[config.mk]
export PLATFORM = ihp-sg13g2
export DESIGN_NAME = vram_arbiter
export DESIGN_NICKNAME = d
export VERILOG_FILES = /design/src/rtl/vram_arbiter.sv
export SDC_FILE = /design/constraint.sdc
export NUM_CORES = 1
export LEC_CHECK = 0
export ABC_AREA = 1
export BUFFER_PORTS_ARGS = -buffer_cell sg13g2_buf_4
export CAP_MARGIN = 0
export CORE_MARGIN = 20
export CORE_UTILIZATION = 40
export CTS_CLUSTER_SIZE = 6
export DETAILED_ROUTE_END_ITERATION = 8
export SKIP_CTS_REPAIR_TIMING = 1
export SYNTH_ARGS = -nofsm -noshare
export SYNTH_HDL_FRONTEND = slang
export SYNTH_HIERARCHICAL = 1
export SYNTH_SLANG_ARGS = --single-unit
[constraint.sdc]
create_clock -name clk -period 1.68 [get_ports clk]
set_input_delay 0.336 -clock clk [delete_from_list [all_inputs] [get_ports clk]]
set_output_delay 0.336 -clock clk [all_outputs]
set_load 0.005 [all_outputs]
[src/rtl/vram_arbiter.sv]
// Shares one single-port tile RAM between display reads (absolute priority) and a queued game-logic write port.
// Latency: tile_code 2 clk after pix_tick; write port backpressures via wr_ready when the queue is full.

module vram_fifo #(
  parameter int DEPTH = 4,
  parameter int W     = 21,
  localparam int PW   = (DEPTH > 1) ? $clog2(DEPTH) : 1,
  localparam int LW   = $clog2(DEPTH + 1)
) (
  input  logic          clk,
  input  logic          reset,
  input  logic          push_i,
  input  logic          pop_i,
  input  logic [W-1:0]  dat_i,
  output logic [W-1:0]  dat_o,
  output logic [LW-1:0] level_o
);
  logic [W-1:0]  mem_q [DEPTH];
  logic [PW-1:0] wr_ptr_q;
  logic [PW-1:0] rd_ptr_q;
  logic [LW-1:0] level_q;
  logic          push_ok;
  logic          pop_ok;

  // Guards keep the level inside 0..DEPTH even if a caller misbehaves.
  assign push_ok = push_i && (level_q < LW'(DEPTH));
  assign pop_ok  = pop_i && (level_q != '0);
  assign dat_o   = mem_q[rd_ptr_q];
  assign level_o = level_q;

  always_ff @(posedge clk) begin
    if (push_ok) begin
      mem_q[wr_ptr_q] <= dat_i;
    end
  end

  always_ff @(posedge clk) begin
    if (reset) begin
      wr_ptr_q <= '0;
      rd_ptr_q <= '0;
      level_q  <= '0;
    end else begin
      if (push_ok) begin
        wr_ptr_q <= wr_ptr_q + 1'b1;
      end
      if (pop_ok) begin
        rd_ptr_q <= rd_ptr_q + 1'b1;
      end
      case ({push_ok, pop_ok})
        2'b10:   level_q <= level_q + 1'b1;
        2'b01:   level_q <= level_q - 1'b1;
        default: level_q <= level_q;
      endcase
    end
  end
endmodule

module vram_arbiter #(
  parameter int MAP_W      = 80,
  parameter int MAP_H      = 60,
  parameter int FIFO_DEPTH = 4
) (
  input  logic        clk,
  input  logic        reset,
  input  logic        pix_tick,
  input  logic        video_on,
  input  logic [9:0]  x,
  input  logic [9:0]  y,
  input  logic        wr_valid,
  input  logic [12:0] wr_addr,
  input  logic [7:0]  wr_data,
  output logic        wr_ready,
  output logic [12:0] ram_addr,
  output logic        ram_we,
  output logic [7:0]  ram_wdata,
  input  logic [7:0]  ram_rdata,
  output logic [7:0]  tile_code,
  output logic        tile_valid,
  output logic [2:0]  fifo_level,
  output logic [7:0]  drop_count
);
  localparam int          LW      = $clog2(FIFO_DEPTH + 1);
  localparam logic [12:0] N_TILES = 13'(MAP_W * MAP_H);

  typedef enum logic [1:0] {
    IDLE    = 2'd0,
    DISP_RD = 2'd1,
    WR      = 2'd2
  } state_e;

  state_e        state_q;
  state_e        state_d;
  logic [12:0]   ram_addr_q;
  logic [7:0]    ram_wdata_q;
  logic [7:0]    tile_code_q;
  logic          tile_valid_q;
  logic [7:0]    drop_q;

  logic [LW-1:0] level;
  logic [20:0]   head;
  logic [12:0]   disp_addr;
  logic          disp_slot;
  logic          accept;
  logic          in_range;
  logic          push;
  logic          pop;

  assign disp_addr = 13'(32'(y >> 3) * MAP_W + 32'(x >> 3));
  assign disp_slot = pix_tick && video_on;

  always_comb begin
    state_d = IDLE;
    if (disp_slot) begin
      state_d = DISP_RD;
    end else if (level != '0) begin
      state_d = WR;
    end
  end

  // wr_ready depends only on the registered level, so a pop frees space one cycle later.
  assign wr_ready = !reset && (level < LW'(FIFO_DEPTH));
  assign accept   = wr_valid && wr_ready;
  assign in_range = wr_addr < N_TILES;
  assign push     = accept && in_range;
  assign pop      = !reset && (state_d == WR);

  vram_fifo #(
    .DEPTH (FIFO_DEPTH),
    .W     (21)
  ) u_fifo (
    .clk     (clk),
    .reset   (reset),
    .push_i  (push),
    .pop_i   (pop),
    .dat_i   ({wr_addr, wr_data}),
    .dat_o   (head),
    .level_o (level)
  );

  // The RAM port is driven in the slot cycle itself so the RAM's 1-clk read
  // latency plus the tile_code register gives exactly 2 clk from pix_tick.
  always_comb begin
    ram_we    = 1'b0;
    ram_addr  = ram_addr_q;
    ram_wdata = ram_wdata_q;
    if (reset) begin
      ram_addr  = '0;
      ram_wdata = '0;
    end else if (state_d == DISP_RD) begin
      ram_addr = disp_addr;
    end else if (state_d == WR) begin
      ram_we    = 1'b1;
      ram_addr  = head[20:8];
      ram_wdata = head[7:0];
    end
  end

  assign tile_code  = reset ? 8'h00 : tile_code_q;
  assign tile_valid = !reset && tile_valid_q;
  assign fifo_level = reset ? 3'd0 : 3'(level);
  assign drop_count = reset ? 8'h00 : drop_q;

  always_ff @(posedge clk) begin
    if (reset) begin
      state_q      <= IDLE;
      ram_addr_q   <= '0;
      ram_wdata_q  <= '0;
      tile_code_q  <= '0;
      tile_valid_q <= 1'b0;
      drop_q       <= '0;
    end else begin
      state_q      <= state_d;
      ram_addr_q   <= ram_addr;
      ram_wdata_q  <= ram_wdata;
      tile_valid_q <= (state_q == DISP_RD);
      if (state_q == DISP_RD) begin
        tile_code_q <= ram_rdata;
      end
      if (accept && !in_range && (drop_q != 8'hFF)) begin
        drop_q <= drop_q + 8'd1;
      end
    end
  end
endmodule

# --- Yosys cells after proc, flatten, opt, wreduce, memory -nomap -nowiden ---
# Memory sizes are Yosys's and may differ from the RTL's. A register that Yosys moved wholly into a read port is not among the register bits.
# Index checks and enable logic that the tools add are counted.
word_totals:
  ram_bits: 84
  word_cells: 58
  inputBits: 54
  register_bits: 47
  n_memories: 1
mem_list:
  columns: ["memory", "depth", "width", "read_ports", "rd_ports_with_merged_regs", "wr", "line_no", "rtl"]
  rows:
  - ["u_fifo.mem_q", 4, 21, 1, 1, 1, "18", "logic [W-1:0] mem_q [DEPTH];"]
classes:
  eq_ne: 6
  reduce_logical: 14
  addsub: 6
  n_lt_le_gt_ge: 2
  n_mux: 19
  multipliers: 1
op_table:
  columns: ["cell", "n"]
  rows:
  - ["$mux W8", 5]
  - ["$mux W13", 3]
  - ["$add A13 B7 Y13", 1]
  - ["$lt A13 B13 Y1 const B", 1]
  - ["$logic_and A1 B1 Y1", 10]
  - ["$mul A7 B3 Y9 const B", 1]
  - ["$add A8 B1 Y8 const B", 1]
  - ["$mux W2", 4]
  - ["$ne A8 B8 Y1 const B", 1]
  - ["$eq A2 B1 Y1 const B", 3]
  - ["$pmux W3 S2", 1]
  - ["$mux W1", 5]
  - ["$add A2 B1 Y2 const B", 2]
  - ["$eq A2 B2 Y1 const B", 2]
  - ["$add A3 B1 Y3 const B", 1]
  - ["$lt A3 B3 Y1 const B", 1]
  - ["$mux W3", 1]
  - ["$reduce_bool A3 Y1", 1]
  - ["$sub A3 B1 Y3 const B", 1]
  - ["$logic_not A1 Y1", 2]
  - ["$reduce_bool A2 Y1", 1]

# --- Longest topological paths before layout ---
# Gate-level depths: netlist of run 1.
logic_depth:
  depth_word: 8
  ltp_mapped: 13
  ltp_nobuf: 13

# --- Modules after synthesis ---
# Netlist of run 1, hierarchy kept.
modules_own_cells:
  columns: ["mod", "seq_area_each_um2", "area_each_um2", "cells_per_inst", "n_inst"]
  rows:
  - ["vram_fifo", 4556.0, 7757.6, 466, 1]
  - ["vram_arbiter", 1959.6, 4418.1, 323, 1]

# --- Least setup slack after synthesis of run 1 ---
# No wires, ideal clock.
synth_timing:
  path_type: "input -> output"
  startpoint: "input port x[7]"
  endpoint: "output port ram_addr[12]"
  path_stages: 11
  slack_ns: 0.115
  t_arrival_ns: 1.229
  required_time_ns: 1.344
  n_path_buf: 0
  path_cell_list: "nand2_2 > o21ai_1 > a21oi_1 > nor2_2 > nand3b_1 > nor2_2 > inv_2 > nor2_2 > nand2_2 > nor2b_2 > nor2b_1"
synth_via:
  elab_chain_cells: 3
synth_lines:
  columns: ["element", "line_no", "rtl"]
  rows:
  - ["from (decl)", "67", "input logic [9:0] x,"]
  - ["$add A13 B7 Y13", "108", "assign disp_addr = 13'(32'(y >> 3) * MAP_W + 32'(x >> 3));"]
  - ["$mux W13", "149", "end else if (state_d == DISP_RD) begin"]
  - ["$mux W13", "146", "if (reset) begin"]
  - ["to (decl)", "73", "output logic [12:0] ram_addr,"]
# No other way between the ends.

# --- Worst setup path in the final report of run 1 ---
layout_timing:
  startpoint: "input port y[5]"
  endpoint: "output port ram_addr[11]"
layout_via:
  elab_chain_cells: 4
layout_lines:
  columns: ["element", "line_no", "rtl"]
  rows:
  - ["from (decl)", "68", "input logic [9:0] y,"]
  - ["$mul A7 B3 Y9", "108", null]
  - ["$add A13 B7 Y13", "108", null]
  - ["$mux W13", "149", null]
  - ["$mux W13", "146", null]
# No other way between the ends.

==> results of run 1 <==
[flip-flops by register name, summed over array words and instances, names as in the netlist, named ones only]
signal           count
tile_code_q          8
u_fifo/mem_q        84
u_fifo/level_o       3
ram_wdata_q          8
u_fifo/rd_ptr_q      2
ram_addr_q          13
u_fifo/wr_ptr_q      2
tile_valid_q         1
state_q              2
drop_q               8
[power breakdown]
| group | total [mW] | switching [mW] | internal, mW |
|---|---|---|---|
| Sequential | 4.94 | 0.121 | 4.82 |
| Combinational | 1.29 | 0.653 | 0.637 |
| Clock | 3.98 | 1.16 | 2.83 |
[synth_stat cells]
master	instances
a221oi_1	10
xor2_1	2
inv_2	1
nor2_1	60
nand2_1	151
xnor2_1	12
o21ai_1	89
or2_1	1
and3_1	1
nand3b_1	1
nor2b_1	20
tiehi	2
nand2_2	5
a21oi_1	100
nor2_2	3
nand3_1	15
a22oi_1	21
nand2b_1	14
buf_2	14
inv_4	1
buf_8	4
and2_1	2
nor3_1	10
buf_1	25
inv_1	66
dfrbpq_1	133
a21o_1	2
or2_2	1
nor2b_2	1
a21oi_2	18
buf_4	1
nor3_2	2
nand4_1	1
[placed cells by master, fill, tap and decap left out, types with 3 or more instances in the layout]
master / n
nand2_1: 137
tiehi: 133
dfrbpq_1: 128
buf_4: 98
o21ai_1: 89
buf_1: 88
a21oi_1: 71
inv_1: 68
nor2_1: 57
buf_8: 56
a21oi_2: 47
buf_2: 25
buf_16: 22
a22oi_1: 21
nor2b_1: 20
nand2_2: 19
nand3_1: 15
nand2b_1: 14
xnor2_1: 12
a221oi_1: 10
nor3_1: 10
nor2_2: 6
dfrbpq_2: 5
inv_4: 3
[layer usage]
metal / GRT usage (%) / part of all wire [%]
Metal5: 0 / 0
Metal4: 0 / 1.3
Metal3: 11.6 / 44
Metal2: 16.9 / 55
[path summary, 6_finish.rpt]
kind | depth (start not counted) | endpoint | startpoint | slack (ps)
min | 3 | tile_code_q[2] | ram_rdata[2] | 130
max | 12 | ram_addr[11] | y[5] | -100
min reg2reg | 2 | ram_wdata_q[6] | ram_wdata_q[6] | 290
max reg2reg | 17 | u_fifo/level_o[2] | u_fifo/level_o[0] | 180
[final cells by class]
cell class / count / share of cell area, %
clock buffer: 49 / 8.55
clock inverter: 5 / 0.155
inverter: 68 / 2.22
multi-input combinational: 542 / 28.8
sequential: 133 / 37.1
tie: 133 / 5.49
timing repair buffer: 240 / 17.6
[worst register-to-register path, stage delays in order, from the launching register on]
cell and delay [ps]:
dfrbpq_2 190, nor3_2 170, inv_2 70, nand2_2 80
buf_2 110, buf_8 70, nor2_2 30, buf_2 90
buf_1 60, buf_1 60, buf_1 60, buf_1 60
buf_1 60, buf_1 60, buf_1 60, nand3_1 40
nand2_1 50, nor2b_1 50
[logic make-up (layout without fill, tap and decap cells)]
logic type	Yosys count	in the layout	synth area share, %
AOI/OAI and AO/OA	240	240	19.5
xor gates and xnor gates	14	14	1.67
buffers and inverters	112	362	6.53
DFF	133	133	53.5
other	2	133	0.119
and+or+nand+nor	288	288	18.7
[stage by stage]
stage / area, sq um / hold slack (ps) / util, %
global placement: 15000 / 276 / 50.6
CTS: 16500 / 106 / 55.8
floorplan: 13100 / 268 / -
global route: 17600 / 103 / 59.3
detailed placement: 15000 / 281 / 50.6
finish: 17600 / 133 / 59.3
==> impl_metrics.env, run 1 <==
export IMPL_synth_avg_cell_area_sq_um=15.4
export IMPL_violations="fanout limit, setup timing"
export IMPL_synth_area_leader_cell="dfrbpq_1"
export IMPL_p_per_area_nw_per_um2=581
export IMPL_die_w_um=214
export IMPL_path_common_cell="nand2_2"
export IMPL_ios=97
export IMPL_antenna_cells=0
export IMPL_core_area_sq_um=29600
export IMPL_maxSlewViolCount=0
export IMPL_ant_nets=0
export IMPL_first_pass_iters=4
export IMPL_drv_fanout=1
export IMPL_dp_hpwl_mm=18.2
export IMPL_setup_violations_final=14
export IMPL_cpMaxStageDelayCell="nand3b_1"
export IMPL_grt_remaining_overflow=0
export IMPL_start_util_pct=41.1
export IMPL_path_max_fanout=4
export IMPL_cts_tree="built"
export IMPL_grt_setup_unrepaired="true"
export IMPL_crit_path_max_incr_delay_ps=140
export IMPL_cp_start_kind="input pin"
export IMPL_route_metal4_wl_um=314
export IMPL_finalCritPeriodShare_pct=106
export IMPL_crit_required_ps=1340
export IMPL_ir_worst_vdd_mv=13.3
export IMPL_h_tree_depth=5
export IMPL_tightest_slew_ps=246
export IMPL_synth_yosys_seq_area_share_pct=53.5
export IMPL_finalSetupTns_ps=-666
export IMPL_metal2_length_mm=13.4
export IMPL_path_buf_inv=4
export IMPL_synth_cell_types=33
export IMPL_taps=0
export IMPL_final_layout_size_suffix_gt1_share_pct=24.5
export IMPL_cts_buffers=49
export IMPL_dp_slack_ps=-154
export IMPL_die_area_sq_um=46000
export IMPL_status="finished with violations"
export IMPL_endpoint_kind="output pin"
export IMPL_clk_pin_slew_worst_paths_ps=20
export IMPL_critical_path_class="input pin to output pin"
export IMPL_first_global_vias=6223
export IMPL_final_cell_count_no_fill=1170
export IMPL_hold_class="input pin to flop"
export IMPL_max_cap_viol_count=0
export IMPL_finalHoldViolCount=0
export IMPL_io_buffers=90
export IMPL_metal3WireLength_mm=10.7
export IMPL_grt_pass1_wl_mm=37.4
export IMPL_arrival_ps=1450
export IMPL_nets=1221
export IMPL_relSlewSlack_pct=90.2
export IMPL_yosysWarningCount=4
export IMPL_grt_max_degree=17
export IMPL_clock_path_buffers=3
export IMPL_power_leakage_nw=879
export IMPL_num_rows=45
export IMPL_worstSkewPairLatency_ps=370
export IMPL_seq_area_sq_um=6520
export IMPL_dr_total_vias=6098
export IMPL_synth_area_leaders="dfrbpq_1 54%, nand2_1 9.0%, a21oi_1 7.5%, o21ai_1 6.6%, nor2_1 3.6%"
export IMPL_fin_crit_ps=1780
export IMPL_drt_wl_total_mm=24.4
export IMPL_synth_top_area_share_pct=53.5
export IMPL_fin_skew_ps=4.80
export IMPL_path_cells="buf_16 -> nand2_2 -> o21ai_1 -> buf_2 -> xor2_1 -> nand3b_1 -> nor2_2 -> inv_2 -> nand2_2 -> nand3_1 -> a21oi_2 -> buf_8"
export IMPL_die_y_um=214
export IMPL_dp_cells=1079
export IMPL_fmax_mhz=560
export IMPL_timing_final_ws_setup_ps=-105
export IMPL_drt_iter0_markers=214
export IMPL_synth_cells=789
export IMPL_routed_via_density=5.21
export IMPL_antenna_found_initial=0
export IMPL_netlist_area_sq_um=12200
export IMPL_multi_input_area_sq_um=5070
export IMPL_crit_family="simple AND/OR/NAND/NOR gates"
export IMPL_syn2layout_area_growth_pct=44.4
export IMPL_avgRoutedWirePerCell_um=20.9
export IMPL_gp_congestion=0.488
export IMPL_power_total_mw=10.2
export IMPL_fill_cells=1625
export IMPL_cts_sinks=133
export IMPL_route_detailed_drc=0
export IMPL_grt_util_all_layers_pct=6.99
export IMPL_clockRootBuffer="buf_8"
export IMPL_ys_ff_latch=133
No activity file was read; power rests on OpenSTA's default activity.
==> run 2: changes to the inputs <==
--- a/config.mk
+++ b/config.mk
@@ -9,9 +9,10 @@
 export BUFFER_PORTS_ARGS = -buffer_cell sg13g2_buf_4
 export CAP_MARGIN = 0
 export CORE_MARGIN = 20
-export CORE_UTILIZATION = 40
+export CORE_UTILIZATION = 58
 export CTS_CLUSTER_SIZE = 6
 export DETAILED_ROUTE_END_ITERATION = 8
+export PLACE_DENSITY = 0.82
 export SKIP_CTS_REPAIR_TIMING = 1
 export SYNTH_ARGS = -nofsm -noshare
 export SYNTH_HDL_FRONTEND = slang
==> impl_metrics.env, run 2 (synthesis results as in run 1) <==
export IMPL_relSlewSlack_pct=89.1
export IMPL_syn2layout_area_growth_pct=42.5
export IMPL_hold_class="input pin to flop"
export IMPL_ir_worst_vdd_mv=11.2
export IMPL_grt_pass1_wl_mm=40.6
export IMPL_route_detailed_drc=0
export IMPL_p_per_area_nw_per_um2=605
export IMPL_drt_iter0_markers=657
export IMPL_fmax_mhz=536
export IMPL_cts_sinks=133
export IMPL_finalHoldViolCount=0
export IMPL_seqPwrFrac_pct=47.3
export IMPL_maxSlewViolCount=0
export IMPL_final_cell_area_sq_um=17300
export IMPL_num_rows=37
export IMPL_clk_pin_slew_worst_paths_ps=20
export IMPL_final_cell_mix="137 x nand2_1, 133 x tiehi, 129 x dfrbpq_1"
export IMPL_violations="fanout limit, setup timing"
export IMPL_top_register="u_fifo/mem_q"
export IMPL_dr_total_vias=7264
export IMPL_layout_commonest_cell="nand2_1"
export IMPL_crit_required_ps=1340
export IMPL_crit_reg2reg_launch="u_fifo/level_o[2]"
export IMPL_critical_path_class="input pin to output pin"
export IMPL_h_tree_depth=5
export IMPL_start_util_pct=60.3
export IMPL_io_buffers=90
export IMPL_die_area_sq_um=34200
export IMPL_final_layout_size_suffix_gt1_share_pct=22.7
export IMPL_endpoint_kind="output pin"
export IMPL_finalSetupTns_ps=-1180
export IMPL_first_global_vias=6309
export IMPL_cp_start_kind="input pin"
export IMPL_fill_cells=631
export IMPL_cts_tree="built"
export IMPL_cp_startpoint="y[5]"
export IMPL_p_sw_mw=2.19
export IMPL_drv_fanout=1
export IMPL_power_leakage_nw=350
export IMPL_worstHoldStart="ram_rdata[7]"
export IMPL_clock_path_buffers=3
export IMPL_metal3WireLength_mm=11.7
export IMPL_cts_buffers=49
export IMPL_comb_power_share_pct=13.6
export IMPL_finalCritPeriodShare_pct=111
export IMPL_die_w_um=185
export IMPL_gp_congestion=0.485
export IMPL_worstSkewPairLatency_ps=370
export IMPL_clkPwrFrac_pct=39.1
export IMPL_metal2_length_mm=17.1
export IMPL_largest_reg_flops=84
export IMPL_nets=1210
export IMPL_grt_max_degree=17
export IMPL_avgRoutedWirePerCell_um=28.4
export IMPL_max_cap_viol_count=0
export IMPL_clockRootBuffer="buf_8"
export IMPL_routed_via_density=6.27
export IMPL_tightest_slew_ps=274
export IMPL_taps=0
export IMPL_drt_wl_total_mm=32.9
export IMPL_core_area_sq_um=20200
export IMPL_dp_hpwl_mm=18.2
export IMPL_grt_util_all_layers_pct=10.2
export IMPL_setup_violations_final=15
export IMPL_power_total_mw=10.5
export IMPL_first_pass_iters=4
export IMPL_antenna_cells=0
export IMPL_ant_nets=0
export IMPL_ios=97
export IMPL_fin_crit_ps=1870
export IMPL_largest_registers="u_fifo/mem_q x84, ram_addr_q x13"
export IMPL_fin_skew_ps=7.18
export IMPL_grt_setup_unrepaired="true"
export IMPL_route_metal4_wl_mm=4.03
export IMPL_rrSetupSlack_ps=30
export IMPL_arrival_ps=1530
export IMPL_die_y_um=185
export IMPL_placed_area_sq_um=15000
export IMPL_path_max_fanout=5
export IMPL_antenna_found_initial=0
export IMPL_swShare_pct=20.9
export IMPL_status="finished with violations"
export IMPL_timing_final_ws_setup_ps=-185
export IMPL_p_int_mw=8.30
export IMPL_grt_remaining_overflow=0
run 2: changes by cell type in the layout (fill, tap and decap cells not counted), moves of 2 or more:
cell,before,now
a21oi_1,71,81
a21oi_2,47,37
buf_8,56,50
inv_2,2,4
buf_1,88,91
buf_4,98,100
buf_2,25,15
run 2: final timing paths:
path	end	cells past startpoint
worst max register to register	u_fifo/mem_q[0][0]	10
worst max-delay path	ram_addr[12]	14
worst min register to register	ram_wdata_q[6]	2
worst min-delay path	tile_code_q[7]	3
run 2: worst max-delay path: stages:
cell      delay, ps
buf_16           50
nand2_2          50
o21ai_1         170
nand3_1         160
nand2_2          80
nand2_2          70
nand2_2          70
nand2_1         100
nand2b_1         80
nand2_1          90
nand2_2          50
nor2b_2         120
nor2b_2          40
buf_4            70
run 2: metal layers:
metal   vias up  GRT usage [%]  share of wire [%]
Metal5        -              0               0.26
Metal4       13              0                 12
Metal3      551           14.6                 36
Metal2     3373           27.8                 52
Metal1     3327              -                  -
run 2: final cells by class:
| cell class | count | area, sq um | area share, % |
|---|---|---|---|
| Inverter | 68 | 388 | 2.24 |
| Clock inverter | 5 | 27.2 | 0.157 |
| Clock buffer | 49 | 1500 | 8.67 |
| Timing Repair Buffer | 229 | 2920 | 16.8 |
| Sequential cell | 133 | 6520 | 37.6 |
| Multi-Input combinational cell | 542 | 5020 | 28.9 |
| Tie cell | 133 | 965 | 5.56 |
run 2: through the flow:
| stage | setup WS (ps) | instances | hold slack, ps | utilization, % |
|---|---|---|---|---|
| floorplan | 115 | 920 | 268 | - |
| global placement | -78.0 | 1082 | 276 | 74.3 |
| detailed placement | -125 | 1082 | 282 | 74.3 |
| CTS | -272 | 1136 | 116 | 81.9 |
| global route | -282 | 1159 | 110 | 85.8 |
| finish | -185 | 1159 | 136 | 85.8 |
run 2: power groups by stage:
stage | combinational, mW | clock (mW) | sequential, mW
finish | 1.43 | 4.10 | 4.97
global route | 1.55 | 4.24 | 4.99
CTS | 1.13 | 4.02 | 4.93
detailed placement | 1.10 | 0 | 4.96
global placement | 1.06 | 0 | 4.95
floorplan | 0.644 | 0 | 4.92
==> run 3: changes to the inputs <==
--- a/config.mk
+++ b/config.mk
@@ -7,13 +7,14 @@
 export LEC_CHECK = 0
 export ABC_AREA = 1
 export BUFFER_PORTS_ARGS = -buffer_cell sg13g2_buf_4
-export CAP_MARGIN = 0
+export CAP_MARGIN = 20
 export CORE_MARGIN = 20
-export CORE_UTILIZATION = 58
+export CORE_UTILIZATION = 60
 export CTS_CLUSTER_SIZE = 6
 export DETAILED_ROUTE_END_ITERATION = 8
-export PLACE_DENSITY = 0.82
+export PLACE_DENSITY = 0.85
 export SKIP_CTS_REPAIR_TIMING = 1
+export SKIP_LAST_GASP = 1
 export SYNTH_ARGS = -nofsm -noshare
 export SYNTH_HDL_FRONTEND = slang
 export SYNTH_HIERARCHICAL = 1
==> constraint.sdc (replaced) <==
create_clock -name clk -period 2.4 [get_ports clk]
set_input_delay 0.48 -clock clk [delete_from_list [all_inputs] [get_ports clk]]
set_output_delay 0.48 -clock clk [all_outputs]
set_load 0.005 [all_outputs]
==> impl_metrics.env, run 3 (synthesis results as in run 1) <==
export IMPL_tightest_slew_ps=349
export IMPL_clkPwrFrac_pct=39.9
export IMPL_grt_busiest_layer="Metal2"
export IMPL_use_metal3_pct=14.1
export IMPL_clk_pin_slew_worst_paths_ps=20
export IMPL_ant_nets=0
export IMPL_final_cell_count_no_fill=1087
export IMPL_start_util_pct=63.0
export IMPL_cpMaxStageDelayCell="dfrbpq_1"
export IMPL_avgRoutedWirePerCell_um=22.9
export IMPL_grt_remaining_overflow=0
export IMPL_taps=0
export IMPL_hold_end="tile_code_q[5]"
export IMPL_finalCritPeriodShare_pct=93.1
export IMPL_relSlewSlack_pct=86.1
export IMPL_antenna_cells=0
export IMPL_num_rows=36
export IMPL_dp_hpwl_mm=17.9
export IMPL_seq_area_sq_um=6520
export IMPL_cts_buffers=49
export IMPL_routed_via_density=5.58
export IMPL_fin_skew_ps=8.11
export IMPL_grt_pass1_wl_mm=40.0
export IMPL_holdWs_ps=281
export IMPL_drt_iter0_markers=440
export IMPL_antenna_found_initial=0
export IMPL_worstHoldStart="ram_rdata[5]"
export IMPL_finalSetupTns_ps=0
export IMPL_ir_worst_vdd_mv=7.62
export IMPL_drv_fanout=1
export IMPL_largest_registers="u_fifo/mem_q x84, ram_addr_q x13"
export IMPL_grt_max_degree=17
export IMPL_fill_cells=731
export IMPL_setup_violations_final=0
export IMPL_power_leakage_nw=329
export IMPL_nets=1138
export IMPL_die_area_sq_um=33300
export IMPL_crit_reg2reg_launch="u_fifo/level_o[2]"
export IMPL_fmax_mhz=448
export IMPL_endpoint_kind="output pin"
export IMPL_max_cap_viol_count=0
export IMPL_multi_input_area_sq_um=4850
export IMPL_route_detailed_drc=0
export IMPL_p_per_area_nw_per_um2=434
export IMPL_clockRootBuffer="buf_8"
export IMPL_h_tree_depth=5
export IMPL_grt_setup_unrepaired="true"
export IMPL_syn2layout_area_growth_pct=32.1
export IMPL_cts_tree="built"
export IMPL_io_buffers=90
export IMPL_drt_wl_total_mm=24.9
export IMPL_final_cell_mix="151 x nand2_1, 133 x dfrbpq_1, 133 x tiehi"
export IMPL_reg2reg_to="u_fifo/rd_ptr_q[1]"
export IMPL_metal4_usage_pct=0.229
export IMPL_use_metal2_pct=28.4
export IMPL_hold_depth=3
export IMPL_clock_path_buffers=3
export IMPL_crit_path_max_incr_delay_ps=270
export IMPL_ios=97
export IMPL_hold_class="input pin to flop"
export IMPL_path_max_fanout=8
export IMPL_dp_cells=1033
export IMPL_p_int_mw=5.67
export IMPL_gp_congestion=0.495
export IMPL_reg2regPathDepth=10
export IMPL_swShare_pct=18.9
export IMPL_first_pass_iters=4
export IMPL_largest_reg_flops=84
export IMPL_layout_commonest_cell="nand2_1"
export IMPL_violations="fanout limit"
export IMPL_first_global_vias=6151
export IMPL_cp_start_kind="flop"
export IMPL_path_cells="buf_2 -> buf_2 -> buf_1 -> a21oi_1 -> a22oi_1 -> inv_1 -> a21oi_1 -> o21ai_1 -> a21oi_1 -> buf_4"
export IMPL_core_area_sq_um=19300
export IMPL_crit_required_ps=1920
export IMPL_critical_path_class="flop to output pin"
export IMPL_arrival_ps=1750
export IMPL_dr_total_vias=6070
export IMPL_maxSlewViolCount=0
export IMPL_top_register="u_fifo/mem_q"
export IMPL_final_layout_size_suffix_gt1_share_pct=16.8
export IMPL_comb_power_share_pct=10.6
export IMPL_seqPwrFrac_pct=49.5
export IMPL_die_y_um=182
export IMPL_status="finished with violations"
export IMPL_finalHoldViolCount=0
export IMPL_fin_crit_ps=2230
export IMPL_cts_sinks=133
export IMPL_worstSkewPairLatency_ps=370
export IMPL_p_sw_mw=1.32
export IMPL_grt_util_all_layers_pct=10.2
export IMPL_rrSetupSlack_ps=710
export IMPL_path_common_cell="a21oi_1"
export IMPL_die_w_um=182
[run 3: cell count changes in the layout (fill, tap and decap cells not counted), moves of 3 or more]
cell | before | now
a21oi_1 | 81 | 100
a21oi_2 | 37 | 18
buf_1 | 91 | 55
buf_16 | 22 | 16
buf_2 | 15 | 8
buf_4 | 100 | 93
buf_8 | 50 | 34
dfrbpq_1 | 129 | 133
dfrbpq_2 | 4 | 0
inv_1 | 67 | 71
inv_2 | 4 | 1
nand2_1 | 137 | 151
nand2_2 | 19 | 5
[run 3: critical path: cells and delay by family, from the launching register on]
kind	cells	cell delay, ps
DFF	1	270
buffers and inverters	5	680
AOI/OAI and AO/OA	5	440
[run 3: per-layer routing]
metal	part of all wire (%)	wire (um)
Metal2	58	14400
Metal3	39	9650
Metal4	3.3	832
Metal5	0	0
[run 3: cell type report]
class,count,area share [%]
Timing Repair Buffer,157,11.5
Clock inverter,5,0.169
Sequential cell,133,40.5
Clock buffer,49,9.35
Inverter,68,2.35
Tie cell,133,6.00
Multi-Input combinational cell,542,30.2
[run 3: stage by stage]
step,util (%),setup slack (ps),cell area [sq um],power (mW)
floorplan,-,547,13100,3.90
global placement,75.3,281,14600,4.16
detailed placement,75.3,232,14600,4.20
CTS,83.2,80.1,16100,6.99
global route,83.2,-6.90,16100,7.21
finish,83.2,167,16100,6.99
[run 3: worst max-delay path by stage]
stage	startpoint	to	slack, ps	depth (start not counted)
after floorplan	x[7]	ram_addr[12]	550	11
after global placement	y[3]	ram_addr[12]	280	13
after detailed placement	y[3]	ram_addr[11]	230	11
after CTS	flop	ram_addr[4]	80	10
after global routing	flop	ram_addr[4]	-7	10
final	flop	ram_addr[4]	170	10
[run 3: power by group through the flow]
stage	clock, mW	combinational [mW]	sequential [mW]
floorplan	0	0.451	3.45
global placement	0	0.699	3.46
detailed placement	0	0.726	3.47
CTS	2.80	0.740	3.45
global route	2.91	0.834	3.47
finish	2.79	0.743	3.46
